### src/rtl/sram_port_arbiter.sv
// Round-robin arbiter sharing one single-port SRAM between a write engine and a read engine.
// Each grant covers a whole multi-beat transaction; read data returns one cycle after its beat.
module sram_port_arbiter #(
   parameter int unsigned SRAM_ADDR_WIDTH = 8,
   parameter int unsigned SRAM_DATA_WIDTH = 8,
   parameter int unsigned MAX_BEATS       = 8,
   parameter int unsigned LEN_WIDTH       = $clog2(MAX_BEATS + 1)
) (
   input  logic                       clk,
   input  logic                       reset,
   // write engine
   input  logic                       wr_req_i,
   input  logic [LEN_WIDTH-1:0]       wr_len_i,
   output logic                       wr_gnt_o,
   input  logic                       wr_beat_valid_i,
   input  logic [SRAM_ADDR_WIDTH-1:0] wr_addr_i,
   input  logic [SRAM_DATA_WIDTH-1:0] wr_data_i,
   output logic                       wr_beat_ready_o,
   output logic                       wr_done_o,
   // read engine
   input  logic                       rd_req_i,
   input  logic [LEN_WIDTH-1:0]       rd_len_i,
   output logic                       rd_gnt_o,
   input  logic                       rd_beat_valid_i,
   input  logic [SRAM_ADDR_WIDTH-1:0] rd_addr_i,
   output logic                       rd_beat_ready_o,
   output logic [SRAM_DATA_WIDTH-1:0] rd_data_o,
   output logic                       rd_data_valid_o,
   output logic                       rd_done_o,
   // SRAM pins
   output logic                       sram_chip_en_o,
   output logic                       sram_wr_en_o,
   output logic                       sram_rd_en_o,
   output logic [SRAM_ADDR_WIDTH-1:0] sram_addr_o,
   output logic [SRAM_DATA_WIDTH-1:0] sram_wr_data_o,
   input  logic [SRAM_DATA_WIDTH-1:0] sram_rd_data_i
);

   localparam logic [LEN_WIDTH-1:0] MaxLen = LEN_WIDTH'(MAX_BEATS);
   localparam logic [LEN_WIDTH-1:0] OneLen = LEN_WIDTH'(1);

   typedef enum logic [1:0] {StIdle, StWrBurst, StRdBurst, StRdDrain} state_e;

   state_e               state_q;
   logic [LEN_WIDTH-1:0] cnt_q;
   logic                 prio_rd_q;   // 1: read wins the next tie
   logic                 wr_done_q;
   logic                 rd_done_q;
   logic                 rd_valid_q;

   logic wr_accept;
   logic rd_accept;
   logic last_beat;

   function automatic logic [LEN_WIDTH-1:0] clamp_len(input logic [LEN_WIDTH-1:0] len);
      if (len == '0) begin
         return OneLen;
      end else if (len > MaxLen) begin
         return MaxLen;
      end else begin
         return len;
      end
   endfunction

   assign wr_gnt_o        = (state_q == StWrBurst);
   assign rd_gnt_o        = (state_q == StRdBurst) || (state_q == StRdDrain);
   assign wr_beat_ready_o = (state_q == StWrBurst);
   assign rd_beat_ready_o = (state_q == StRdBurst);

   assign wr_accept = wr_beat_ready_o && wr_beat_valid_i;
   assign rd_accept = rd_beat_ready_o && rd_beat_valid_i;
   assign last_beat = (cnt_q <= OneLen);

   assign wr_done_o       = wr_done_q;
   assign rd_done_o       = rd_done_q;
   assign rd_data_valid_o = rd_valid_q;
   assign rd_data_o       = rd_valid_q ? sram_rd_data_i : '0;

   // SRAM pins are driven only in the cycle a beat is accepted, otherwise held at zero.
   always_comb begin
      sram_chip_en_o = 1'b0;
      sram_wr_en_o   = 1'b0;
      sram_rd_en_o   = 1'b0;
      sram_addr_o    = '0;
      sram_wr_data_o = '0;
      if (wr_accept) begin
         sram_chip_en_o = 1'b1;
         sram_wr_en_o   = 1'b1;
         sram_addr_o    = wr_addr_i;
         sram_wr_data_o = wr_data_i;
      end else if (rd_accept) begin
         sram_chip_en_o = 1'b1;
         sram_rd_en_o   = 1'b1;
         sram_addr_o    = rd_addr_i;
      end
   end

   always_ff @(posedge clk or negedge reset) begin
      if (!reset) begin
         state_q    <= StIdle;
         cnt_q      <= '0;
         prio_rd_q  <= 1'b0;
         wr_done_q  <= 1'b0;
         rd_done_q  <= 1'b0;
         rd_valid_q <= 1'b0;
      end else begin
         wr_done_q  <= 1'b0;
         rd_done_q  <= 1'b0;
         rd_valid_q <= rd_accept;

         if ((wr_accept || rd_accept) && (cnt_q != '0)) begin
            cnt_q <= cnt_q - OneLen;
         end

         unique case (state_q)
            StIdle: begin
               if (wr_req_i && (!rd_req_i || !prio_rd_q)) begin
                  state_q   <= StWrBurst;
                  cnt_q     <= clamp_len(wr_len_i);
                  prio_rd_q <= 1'b1;
               end else if (rd_req_i) begin
                  state_q   <= StRdBurst;
                  cnt_q     <= clamp_len(rd_len_i);
                  prio_rd_q <= 1'b0;
               end
            end
            StWrBurst: begin
               if (wr_accept && last_beat) begin
                  state_q   <= StIdle;
                  wr_done_q <= 1'b1;
               end
            end
            StRdBurst: begin
               // Done is raised with the last beat so it lines up with the last returned data.
               if (rd_accept && last_beat) begin
                  state_q   <= StRdDrain;
                  rd_done_q <= 1'b1;
               end
            end
            StRdDrain: begin
               state_q <= StIdle;
            end
            default: begin
               state_q <= StIdle;
            end
         endcase
      end
   end

endmodule

### config.mk
export PLATFORM = ihp-sg13g2
export DESIGN_NAME = sram_port_arbiter
export DESIGN_NICKNAME = d
export VERILOG_FILES = /design/src/rtl/sram_port_arbiter.sv
export SDC_FILE = /design/constraint.sdc
export NUM_CORES = 1
export LEC_CHECK = 0
export ABC_AREA = 1
export BUFFER_PORTS_ARGS = -buffer_cell sg13g2_buf_4
export CAP_MARGIN = 20
export CORE_UTILIZATION = 36
export DETAILED_ROUTE_END_ITERATION = 16
export GPL_TIMING_DRIVEN = 0
export PLACE_DENSITY_LB_ADDON = 0.05
export RECOVER_POWER = 50
export SYNTH_ARGS = -nofsm -noshare
export SYNTH_HDL_FRONTEND = slang
export SYNTH_SLANG_ARGS = --single-unit
### constraint.sdc
create_clock -name clk -period 0.8 [get_ports clk]
set_input_delay 0.08 -clock clk [delete_from_list [all_inputs] [get_ports clk]]
set_output_delay 0.08 -clock clk [all_outputs]
set_load 0.01 [all_outputs]
==> impl_results.rst, run 1 <==
.. list-table::
   :header-rows: 1

   * - Metric
     - Value
   * - Total power
     - 3.31 mW
   * - Startpoint Class
     - register
   * - Library cell used as clock root buffer
     - buf_2
   * - Vias
     - 1,172
   * - XOR/XNOR Fraction of Synth Area
     - 0%
   * - Metal4 routed wirelength
     - 152 um
   * - Ratio of cells with drive above 1 in the final layout
     - 52.1%
   * - Top FF cell, synth
     - dfrbpq_1
   * - Worst-Margin Slew
     - 0.252 ns
   * - Port-buffer cells
     - 79
   * - Cell area reported after detailed placement
     - 0.00262 mm^2
   * - Area of combinational cells with multiple inputs
     - 811 um^2
   * - Number of tapcells
     - 0
   * - Total congestion overflow
     - 0
   * - Area added between synthesis and finish
     - 118%
   * - Vert. Die Dim
     - 98.1 um
   * - Summed area of non-filler cells in the final layout
     - 0.00313 mm^2
   * - Capturing element type of the critical path
     - output port
   * - TritonCTS clock tree
     - done
   * - Sequential element share of the synthesized area
     - 34.2%
   * - Outcome
     - complete, but fails checks
   * - Violations in the final reports
     - setup timing
   * - Routability congestion estimate
     - 0.610
   * - Total placed cells including tap cells
     - 218
   * - Hold violation count in the final report
     - 0
   * - Biggest fanout along the worst timing path
     - 8
   * - FF+latch count, synth
     - 10
   * - Main combinational cell family by area after synthesis
     - simple AND/OR/NAND/NOR gates
   * - Total wirelength of the detailed-routed design
     - 5510 um
   * - Metal2 WL
     - 3160 um
   * - Proportion of netlist area held by the largest area contributor
     - 34.2%
   * - Inserted Clock Buffers
     - 3
   * - CTS sink cnt
     - 10
   * - Max H-tree Level
     - 1
   * - Number of warnings issued by yosys
     - 1
   * - Hold WC Path Type
     - input port to register
   * - Number of inserted diodes
     - 0
   * - Max_cap viols
     - 0
   * - Number of max-slew violations in the final report
     - 0
   * - Unique cell type count in the Yosys netlist
     - 18
   * - Maximum number of pins on one net before global-route repair
     - 9
   * - Worst-case vdd ir drop
     - 0.0270 V
   * - Row count
     - 16
   * - Synth Area per Inst
     - 10.7 um^2
   * - Initial drt markers
     - 74
   * - Via density per instance
     - 4.92
   * - Detailed-routing iteration count for the pre-antenna-repair pass
     - 4
   * - Gate count after technology mapping
     - 134
   * - Wire length of the first global-routing pass
     - 8150 um
   * - Multiplexer fraction of the synthesized cell area
     - 0%
   * - Clk Latency, worst-skew pair
     - 0.16 ns
   * - CORE AREA
     - 0.00377 mm^2
   * - Power Dens Cells
     - 1060 mW/mm^2
   * - Maximum clock frequency
     - 941 MHz
   * - Headroom to the max-slew limit
     - 89.9%
   * - Syn Std Cell Area
     - 0.00143 mm^2
   * - Setup violation total in the final timing report
     - 28
   * - Clock tree skew after final layout
     - 0.00485 ns
   * - Total Metal3 wirelength after detailed routing
     - 2200 um
   * - Initial Util
     - 38.0%
   * - Post-detailed-route wirelength per cell
     - 23.1 um
   * - Clock slew seen by the registers of the worst setup and hold paths
     - 0.06 ns
   * - Filler cell count
     - 149
   * - Critical path start-end classification
     - register to output port
   * - Worst setup slack after layout
     - -0.263 ns
   * - Number of ports placed on the die boundary
     - 80
   * - Area taken by flip-flops and latches
     - 495 um^2
   * - Unrepaired setup endpoints after global routing
     - true
   * - Leakage power of the design
     - 80.1 nW
   * - Residual antenna-violating net count after detailed routing
     - 0
   * - Synthesized-area fraction occupied by and/or/nand/nor cells
     - 35.3%
   * - Count of nets after finishing
     - 285
   * - Total track usage
     - 7.90%
   * - Minimum clock period
     - 1.06 ns
   * - Final cycle utilization of the critical path
     - 133%
   * - Worst endpoint data arrival time
     - 0.98 ns
   * - Initial antenna violation count
     - 0
   * - Synthesized netlist net count
     - 180
   * - Buffer levels on the longest clock path
     - 2
   * - Number of standard cells in the layout, taps in and fillers out
     - 238
   * - DRC errors left
     - 0
   * - Chip width
     - 98.1 um
   * - Required time of the worst setup path
     - 0.72 ns
   * - Die Outline Area
     - 0.00962 mm^2
   * - Detail Placement HPWL
     - 4450 um
   * - Main area contributors after synthesis
     - dfrbpq_1 (34%), nand2_1 (14%), inv_1 (13%)
   * - Pins over their fanout limit
     - 0
   * - Cell taking the most area after synthesis
     - dfrbpq_1
   * - Compound-Gate Fraction of Synth Area
     - 15.1%
   * - WHS
     - 0.127 ns
   * - Via count of the first global-routing pass
     - 1,221
-- flip-flops by register name (all words and copies together), names as in the netlist --
register / count
cnt_q: 4
rd_data_valid_o: 1
state_q: 2
wr_done_o: 1
prio_rd_q: 1
rd_done_o: 1
-- cell type report --
| type | count | area share (%) |
|---|---|---|
| timing repair buffer | 100 | 48.1 |
| multi-input combinational | 86 | 25.9 |
| buffer | 3 | 2.14 |
| sequential | 10 | 15.8 |
| clock buffer | 4 | 1.10 |
| inverter | 35 | 6.90 |
-- path summary, 6_finish.rpt --
kind | cells past startpoint | end | slack [ns] | startpoint
worst max-delay path | 8 | sram_wr_data_o[2] | -0.26 | state_q[1]
worst min-delay path | 3 | cnt_q[1] | 0.13 | rd_len_i[1]
worst max register to register | 10 | cnt_q[1] | -0.23 | state_q[1]
worst min register to register | 2 | prio_rd_q | 0.34 | prio_rd_q
max in group asynchronous | 2 | cnt_q[1] | 0.33 | reset
min in group asynchronous | 1 | rd_done_o | 0.15 | reset
-- synthesized netlist by cell type, types with 2 or more instances --
master,number
nor2_1,11
o21ai_1,13
nand3_1,7
a21oi_1,8
dfrbpq_1,10
nand2_1,28
buf_1,2
nor2b_1,10
inv_1,34
nor3_1,3
-- report_power, final --
| part | internal [mW] | total (mW) | switching [mW] |
|---|---|---|---|
| sequential | 0.967 | 1.06 | 0.0944 |
| clock | 0.0887 | 0.199 | 0.110 |
| combinational | 1.12 | 2.05 | 0.922 |
-- layout by cell type, fill, tap and decap left out --
cell / n
buf_4: 72
inv_1: 27
nand2_1: 20
buf_1: 17
o21ai_1: 13
nand2_2: 9
nor2_1: 9
buf_8: 9
nor2b_2: 8
inv_2: 7
nand3_1: 7
a21oi_1: 7
dfrbpq_1: 7
buf_2: 5
buf_16: 4
dfrbpq_2: 3
a21oi_2: 2
nor2_2: 2
nor2b_1: 2
nor3_1: 2
inv_8: 1
nand4_1: 1
nand2b_1: 1
nor4_2: 1
a22oi_1: 1
nor3_2: 1
-- repair_timing --
action                     CTS  global route
cloned                       0             0
setup buffers               12             6
pin swaps                    1             6
gates resized for setup     30            30
hold buffers                 0             0
hold endpoints to repair     0             0
setup endpoints to repair   30            33
-- metrics by stage --
stage | utilization, % | TNS (ns) | setup slack, ns
after floorplan | - | -0.0318 | -0.0135
after global placement | 68.4 | -1.76 | -0.121
after detailed placement | 69.4 | -5.21 | -0.318
after CTS | 78.2 | -4.92 | -0.233
after global routing | 82.9 | -7.73 | -0.356
final | 82.9 | -5.37 | -0.263
-- cell families (layout without fill, tap and decap cells) --
group,Yosys count,after routing
buffers and inverters,38,142
AOI/OAI and AO/OA,23,23
DFF,10,10
and+or+nand+nor,63,63
-- worst max-delay path, cell delays in order (launching register included) --
cell      delay [ns]
dfrbpq_2        0.21
inv_2           0.03
nand3_1         0.08
buf_4           0.11
buf_16          0.08
buf_16          0.07
buf_16          0.08
nor2b_2         0.06
buf_4           0.10
-- per-layer routing --
metal | GRT usage [%] | share of wire (%) | vias to the layer above
Metal1 | - | - | 625
Metal2 | 20.8 | 57 | 521
Metal3 | 11.9 | 40 | 26
Metal4 | 0 | 2.8 | 0
Metal5 | 0 | 0 | -
Power figures use the tool's default switching activity.
==> run 2: changes to the inputs <==
Settings changed: MAX_ROUTING_LAYER set to Metal4.
==> impl_results.rst, run 2 (synthesized netlist as in run 1, its figures left out) <==
.. list-table::
   :header-rows: 1

   * - Metric
     - Value
   * - Violations in the final reports
     - setup timing
   * - Wire length of the first global-routing pass
     - 8190 um (+0.44%)
   * - Pins over their fanout limit
     - 0 (unchanged)
   * - Worst-case setup slack after placement
     - -0.318 ns (unchanged)
   * - Detailed-routing iteration count for the pre-antenna-repair pass
     - 4 (unchanged)
   * - Detail Placement HPWL
     - 4450 um (unchanged)
   * - Worst-case vdd ir drop
     - 0.0267 V (-1.2%)
   * - Slowest stage cell on the critical path
     - dfrbpq_2
   * - Max H-tree Level
     - 1 (unchanged)
   * - Required time of the worst setup path
     - 0.72 ns (about the same)
   * - Internal power
     - 2.18 mW (about the same)
   * - Min-Delay Startpoint
     - rd_len_i[1]
   * - Via density per instance
     - 4.86 (-1.4%)
   * - Area added between synthesis and finish
     - 118% (unchanged)
   * - Summed area of non-filler cells in the final layout
     - 0.00313 mm^2 (unchanged)
   * - Startpoint Class
     - register
   * - Clk network pwr share
     - 5.9% (about the same)
   * - Biggest register
     - cnt_q
   * - Hold WC Path Type
     - input port to register
   * - Biggest fanout along the worst timing path
     - 8 (unchanged)
   * - Count of nets after finishing
     - 285 (unchanged)
   * - Worst setup slack after layout
     - -0.261 ns (+0.00202 ns)
   * - Minimum clock period
     - 1.06 ns (-0.00202 ns)
   * - Routability congestion estimate
     - 0.769 (+26%)
   * - Vert. Die Dim
     - 98.1 um (unchanged)
   * - CP dominant cell by count
     - buf_16
   * - Number of max-slew violations in the final report
     - 0 (unchanged)
   * - Worst endpoint data arrival time
     - 0.98 ns (about the same)
   * - Regs by FF count
     - cnt_q (4), state_q (2)
   * - Total power
     - 3.31 mW (about the same)
   * - Critical path start-end classification
     - register to output port
   * - Final cycle utilization of the critical path
     - 133% (-0.25 points)
   * - Clk Latency, worst-skew pair
     - 0.16 ns (about the same)
   * - Die Outline Area
     - 0.00962 mm^2 (unchanged)
   * - Number of ports placed on the die boundary
     - 80 (unchanged)
   * - Port-buffer cells
     - 79 (unchanged)
   * - Initial drt markers
     - 60 (-19%)
   * - TritonCTS clock tree
     - done
   * - Delay of the slowest cell on the worst path
     - 0.21 ns (about the same)
   * - Via count of the first global-routing pass
     - 1,233 (+0.98%)
   * - Unrepaired setup endpoints after global routing
     - true
   * - Total buffers and inverters traversed by the critical path
     - 6 (unchanged)
   * - Maximum number of pins on one net before global-route repair
     - 9 (unchanged)
   * - Total net switching power
     - 1.13 mW (about the same)
   * - WHS
     - 0.130 ns (+0.00249 ns)
   * - Setup Total Neg Slack
     - -5.38 ns (-0.0122 ns)
   * - Ratio of cells with drive above 1 in the final layout
     - 52.1% (unchanged)
   * - Total track usage
     - 11.0% (+3.1 points)
   * - Gate family responsible for the most delay along the worst path
     - buffers and inverters
   * - Vias
     - 1,156 (-1.4%)
   * - Number of hold buffers added after CTS
     - 0 (unchanged)
   * - DRC errors left
     - 0 (unchanged)
   * - Headroom to the max-slew limit
     - 90.0% (about the same)
   * - Sequential cell fraction of total power
     - 32.1% (about the same)
   * - Commonest non-fill, non-tap cells in the layout
     - buf_4 (72), inv_1 (27), nand2_1 (20), buf_1 (17), o21ai_1 (13)
   * - Buffer levels on the longest clock path
     - 2 (unchanged)
   * - Portion of total power attributed to combinational logic
     - 62.0% (about the same)
   * - Residual antenna-violating net count after detailed routing
     - 0 (unchanged)
   * - Chip width
     - 98.1 um (unchanged)
   * - Leakage power of the design
     - 80.1 nW (unchanged)
   * - CTS sink cnt
     - 10 (unchanged)
   * - Hold violation count in the final report
     - 0 (unchanged)
   * - R2R Path Start
     - state_q[1]
   * - Library cell used as clock root buffer
     - buf_2
   * - Max FFs per register
     - 4 (unchanged)
   * - Inserted Clock Buffers
     - 3 (unchanged)
   * - Initial antenna violation count
     - 0 (unchanged)
   * - Maximum clock frequency
     - 943 MHz (+0.19%)
   * - Switching share of total power
     - 34.1% (about the same)
   * - Cell area reported after detailed placement
     - 0.00262 mm^2 (unchanged)
   * - Most common cell after layout, fill and taps aside
     - buf_4
   * - Max_cap viols
     - 0 (unchanged)
   * - Number of inserted diodes
     - 0 (unchanged)
   * - Total congestion overflow
     - 0 (unchanged)
   * - Post-detailed-route wirelength per cell
     - 23.2 um (+0.40%)
   * - Worst-Margin Slew
     - 0.251 ns (-0.00119 ns)
   * - Clock tree skew after final layout
     - 0.00379 ns (-0.00107 ns)
   * - Crit path from
     - state_q[1]
   * - Row count
     - 16 (unchanged)
   * - Chain of cells forming the critical path
     - inv_2 > nand3_1 > buf_4 > buf_16 > buf_16 > buf_16 > nor2b_2 > buf_4
   * - Clock slew seen by the registers of the worst setup and hold paths
     - 0.06 ns (about the same)
   * - Total wirelength of the detailed-routed design
     - 5530 um (+0.40%)
   * - Capturing element type of the critical path
     - output port
   * - Outcome
     - complete, but fails checks
   * - Number of tapcells
     - 0 (unchanged)
   * - Initial Util
     - 38.0% (unchanged)
   * - Setup violation total in the final timing report
     - 28 (unchanged)
   * - Power Dens Cells
     - 1060 mW/mm^2 (about the same)
   * - CORE AREA
     - 0.00377 mm^2 (unchanged)
[run 2: per-layer routing]
metal,global-route usage [%],up-vias,routed length [um]
Metal5,-,-,0
Metal4,0,0,57
Metal3,11.9,22,2200
Metal2,20.8,508,3270
Metal1,-,626,-
[run 2: cell type report]
class / count / area [um^2]
clock buffer: 4 / 34.5
inverter: 35 / 216
fill: 149 / 644
timing repair buffer: 100 / 1510
multi-input combinational: 86 / 811
sequential: 10 / 495
buffer: 3 / 67.1
[run 2: power by group through the flow]
stage / logic (mW) / registers, mW / clock network [mW]
final: 2.05 / 1.06 / 0.195
after global routing: 2.23 / 1.08 / 0.226
after CTS: 1.79 / 1.05 / 0.201
after detailed placement: 1.44 / 1.06 / 0
after global placement: 1.37 / 1.07 / 0
after floorplan: 0.681 / 1.06 / 0
[run 2: worst paths after layout]
kind / endpoint / slack (ns) / depth (start not counted)
max: sram_wr_data_o[2] / -0.26 / 8
min: cnt_q[1] / 0.13 / 3
max reg2reg: cnt_q[1] / -0.24 / 10
min reg2reg: cnt_q[3] / 0.35 / 2
max in group asynchronous: cnt_q[1] / 0.33 / 2
min in group asynchronous: rd_done_o / 0.15 / 1
[run 2: worst min-delay path, stage by stage]
cell and delay [ns]:
buf_4 0.06, a22oi_1 0.07, nand2_1 0.05
[run 2: through the flow]
step | utilization (%) | cells
final | 82.9 | 238
after global routing | 82.9 | 238
after CTS | 78.2 | 234
after detailed placement | 69.4 | 218
after global placement | 68.4 | 213
after floorplan | - | 134
[run 2: what timing repair did]
item / 4_1_cts / 5_1_grt
gates cloned: 0 / 0
gates resized for setup: 30 / 30
setup endpoints to repair: 30 / 33
pin swaps: 1 / 6
setup buffers: 12 / 6
==> run 3: changes to the inputs <==
Settings changed: PLACE_DENSITY set to 0.77, PLACE_DENSITY_LB_ADDON 0.05 to unset.
Clock period 0.8 ns to 0.9 ns, I/O delays scaled along.
==> impl_results.rst, run 3 (synthesized netlist as in run 1, its figures left out) <==
.. list-table::
   :header-rows: 1

   * - Metric
     - Value
   * - Outcome
     - complete, but fails checks
   * - Violations in the final reports
     - setup timing
   * - Worst-case setup slack after placement
     - -0.263 ns (+0.0547 ns)
   * - Total track usage
     - 11.3% (+0.31 points)
   * - Total buffers and inverters traversed by the critical path
     - 5 (-1)
   * - Detail Placement HPWL
     - 4440 um (about the same)
   * - Area added between synthesis and finish
     - 123%
   * - Row count
     - 16 (unchanged)
   * - Required time of the worst setup path
     - 0.81 ns (+0.09 ns)
   * - Clk network pwr share
     - 5.4% (-0.5 points)
   * - Wire length of the first global-routing pass
     - 8440 um (+3.1%)
   * - Number of max-slew violations in the final report
     - 0 (unchanged)
   * - Switching share of total power
     - 34.7% (+0.66 points)
   * - Buffer levels on the longest clock path
     - 2 (unchanged)
   * - Regs by FF count
     - cnt_q (4), state_q (2)
   * - Hold violation count in the final report
     - 0 (unchanged)
   * - Final cycle utilization of the critical path
     - 127%
   * - Post-detailed-route wirelength per cell
     - 24.3 um (+4.6%)
   * - Capturing element type of the critical path
     - output port
   * - Total congestion overflow
     - 0 (unchanged)
   * - Unrepaired setup endpoints after global routing
     - true
   * - Clk Latency, worst-skew pair
     - 0.16 ns (about the same)
   * - Ratio of cells with drive above 1 in the final layout
     - 52.5% (+0.36 points)
   * - Initial drt markers
     - 79 (+32%)
   * - Residual antenna-violating net count after detailed routing
     - 0 (unchanged)
   * - Sequential cell fraction of total power
     - 29.9% (-2.2 points)
   * - DRC errors left
     - 0 (unchanged)
   * - Chain of cells forming the critical path
     - inv_2 > nand3_1 > buf_4 > buf_1 > buf_8 > o21ai_1 > buf_4
   * - Area of combinational cells with multiple inputs
     - 802 um^2 (-1.1%)
   * - Cell area reported after detailed placement
     - 0.00262 mm^2 (about the same)
   * - Worst-Margin Slew
     - 0.258 ns (+0.00745 ns)
   * - Die Outline Area
     - 0.00962 mm^2 (unchanged)
   * - Routability congestion estimate
     - 0.775 (+0.77%)
   * - Summed area of non-filler cells in the final layout
     - 0.00320 mm^2 (+2.1%)
   * - Hold WC Path Type
     - input port to register
   * - Leakage power of the design
     - 78.6 nW (-1.9%)
   * - Clock tree skew after final layout
     - 0.00200 ns (-0.00179 ns)
   * - Clock slew seen by the registers of the worst setup and hold paths
     - 0.07 ns (about the same)
   * - Count of nets after finishing
     - 292 (+2.5%)
   * - Vias
     - 1,235 (+6.8%)
   * - Delay of the slowest cell on the worst path
     - 0.20 ns (about the same)
   * - Library cell used as clock root buffer
     - buf_2
   * - Vert. Die Dim
     - 98.1 um (unchanged)
   * - Inserted Clock Buffers
     - 3 (unchanged)
   * - CTS sink cnt
     - 10 (unchanged)
   * - Setup violation total in the final timing report
     - 26 (-7.1%)
   * - Area taken by flip-flops and latches
     - 494 um^2 (-0.37%)
   * - Headroom to the max-slew limit
     - 89.7% (-0.30 points)
   * - Internal power
     - 2.04 mW (-6.4%)
   * - CP dominant cell by count
     - buf_4
   * - Port-buffer cells
     - 79 (unchanged)
   * - Max H-tree Level
     - 1 (unchanged)
   * - Max_cap viols
     - 0 (unchanged)
   * - Number of tapcells
     - 0 (unchanged)
   * - Slowest stage cell on the critical path
     - dfrbpq_2
   * - Critical path start-end classification
     - register to output port
   * - CORE AREA
     - 0.00377 mm^2 (unchanged)
   * - Worst setup slack after layout
     - -0.247 ns (+0.0141 ns)
   * - Commonest non-fill, non-tap cells in the layout
     - buf_4 (70), inv_1 (28), nand2_1 (22), buf_1 (15)
   * - Number of hold buffers added after CTS
     - 0 (unchanged)
   * - Via count of the first global-routing pass
     - 1,215 (-1.5%)
   * - Number of standard cells in the layout, taps in and fillers out
     - 244 (+2.5%)
   * - Maximum clock frequency
     - 872 MHz
   * - Setup Total Neg Slack
     - -4.54 ns (+0.840 ns)
   * - Worst-case vdd ir drop
     - 0.00993 V (-63%)
   * - Pins over their fanout limit
     - 0 (unchanged)
   * - Power Dens Cells
     - 978 mW/mm^2 (-7.4%)
   * - Total placed cells including tap cells
     - 218 (unchanged)
   * - Startpoint Class
     - register
   * - Biggest register
     - cnt_q
   * - Maximum number of pins on one net before global-route repair
     - 9 (unchanged)
   * - Detailed-routing iteration count for the pre-antenna-repair pass
     - 4 (unchanged)
   * - Total wirelength of the detailed-routed design
     - 5930 um (+7.3%)
   * - Biggest fanout along the worst timing path
     - 2 (-6)
   * - Portion of total power attributed to combinational logic
     - 64.7% (+2.7 points)
   * - Initial Util
     - 38.0% (unchanged)
   * - Max FFs per register
     - 4 (unchanged)
   * - Via density per instance
     - 5.06 (+4.2%)
   * - Gate family responsible for the most delay along the worst path
     - buffers and inverters
   * - Worst endpoint data arrival time
     - 1.06 ns (+0.08 ns)
   * - Most common cell after layout, fill and taps aside
     - buf_4
   * - Minimum clock period
     - 1.15 ns
   * - Number of ports placed on the die boundary
     - 80 (unchanged)
   * - Total net switching power
     - 1.08 mW (-3.7%)
   * - TritonCTS clock tree
     - done
   * - Number of inserted diodes
     - 0 (unchanged)
   * - Initial antenna violation count
     - 0 (unchanged)
   * - Filler cell count
     - 138 (-7.4%)
   * - Chip width
     - 98.1 um (unchanged)
## run 3: layout make-up
| cell class | count | share of cell area [%] |
|---|---|---|
| plain buffers | 3 | 2.16 |
| clock buffers | 3 | 0.852 |
| inverters | 35 | 6.81 |
| multi-input cells | 86 | 25.1 |
| flip-flops and latches | 10 | 15.4 |
| repair buffers | 107 | 49.6 |
## run 3: worst register-to-register path, stage delays in order, from the launching register on
cell	delay, ns
dfrbpq_2	0.20
inv_2	0.03
nand3_1	0.11
buf_4	0.12
buf_16	0.08
buf_8	0.07
nand2_2	0.05
nand4_1	0.13
buf_1	0.11
nand3_1	0.05
nand2_1	0.04
## run 3: per-layer routing
metal | routed length [um] | global-route usage [%] | vias to the layer above
Metal1 | - | - | 640
Metal2 | 3250 | 21.1 | 570
Metal3 | 2530 | 12.4 | 25
Metal4 | 155 | 0.104 | 0
Metal5 | 0 | - | -
## run 3: per-stage QoR
| step | power, mW | utilization (%) | hold slack [ns] |
|---|---|---|---|
| global route | 3.32 | 84.7 | 0.121 |
| detailed placement | 2.23 | 69.3 | 0.275 |
| CTS | 2.81 | 80.2 | 0.100 |
| global placement | 2.16 | 68.4 | 0.299 |
| finish | 3.12 | 84.7 | 0.138 |
| floorplan | 1.54 | - | 0.187 |
## run 3: final timing paths
kind                             start  cells past startpoint             end  slack [ns]
setup / recovery            state_q[1]                      7  sram_addr_o[7]       -0.25
hold / removal             rd_len_i[1]                      3        cnt_q[1]        0.14
setup reg to reg            state_q[1]                     10        cnt_q[3]       -0.21
hold reg to reg              prio_rd_q                      2       prio_rd_q        0.34
max in group asynchronous        reset                      2        cnt_q[0]        0.41
min in group asynchronous        reset                      1       rd_done_o        0.16
## run 3: power by group through the flow
stage	Combinational, mW	Clock (mW)	Sequential (mW)
final	2.02	0.167	0.935
after global routing	2.19	0.193	0.944
after CTS	1.71	0.168	0.927
after detailed placement	1.29	0	0.941
after global placement	1.21	0	0.949
after floorplan	0.605	0	0.939
## run 3: repair_timing
action | CTS | global route
gates cloned | 0 | 0
setup endpoints to repair | 26 | 32
gates resized for setup | 40 | 30
setup buffers | 18 | 9
pin swaps | 4 | 8
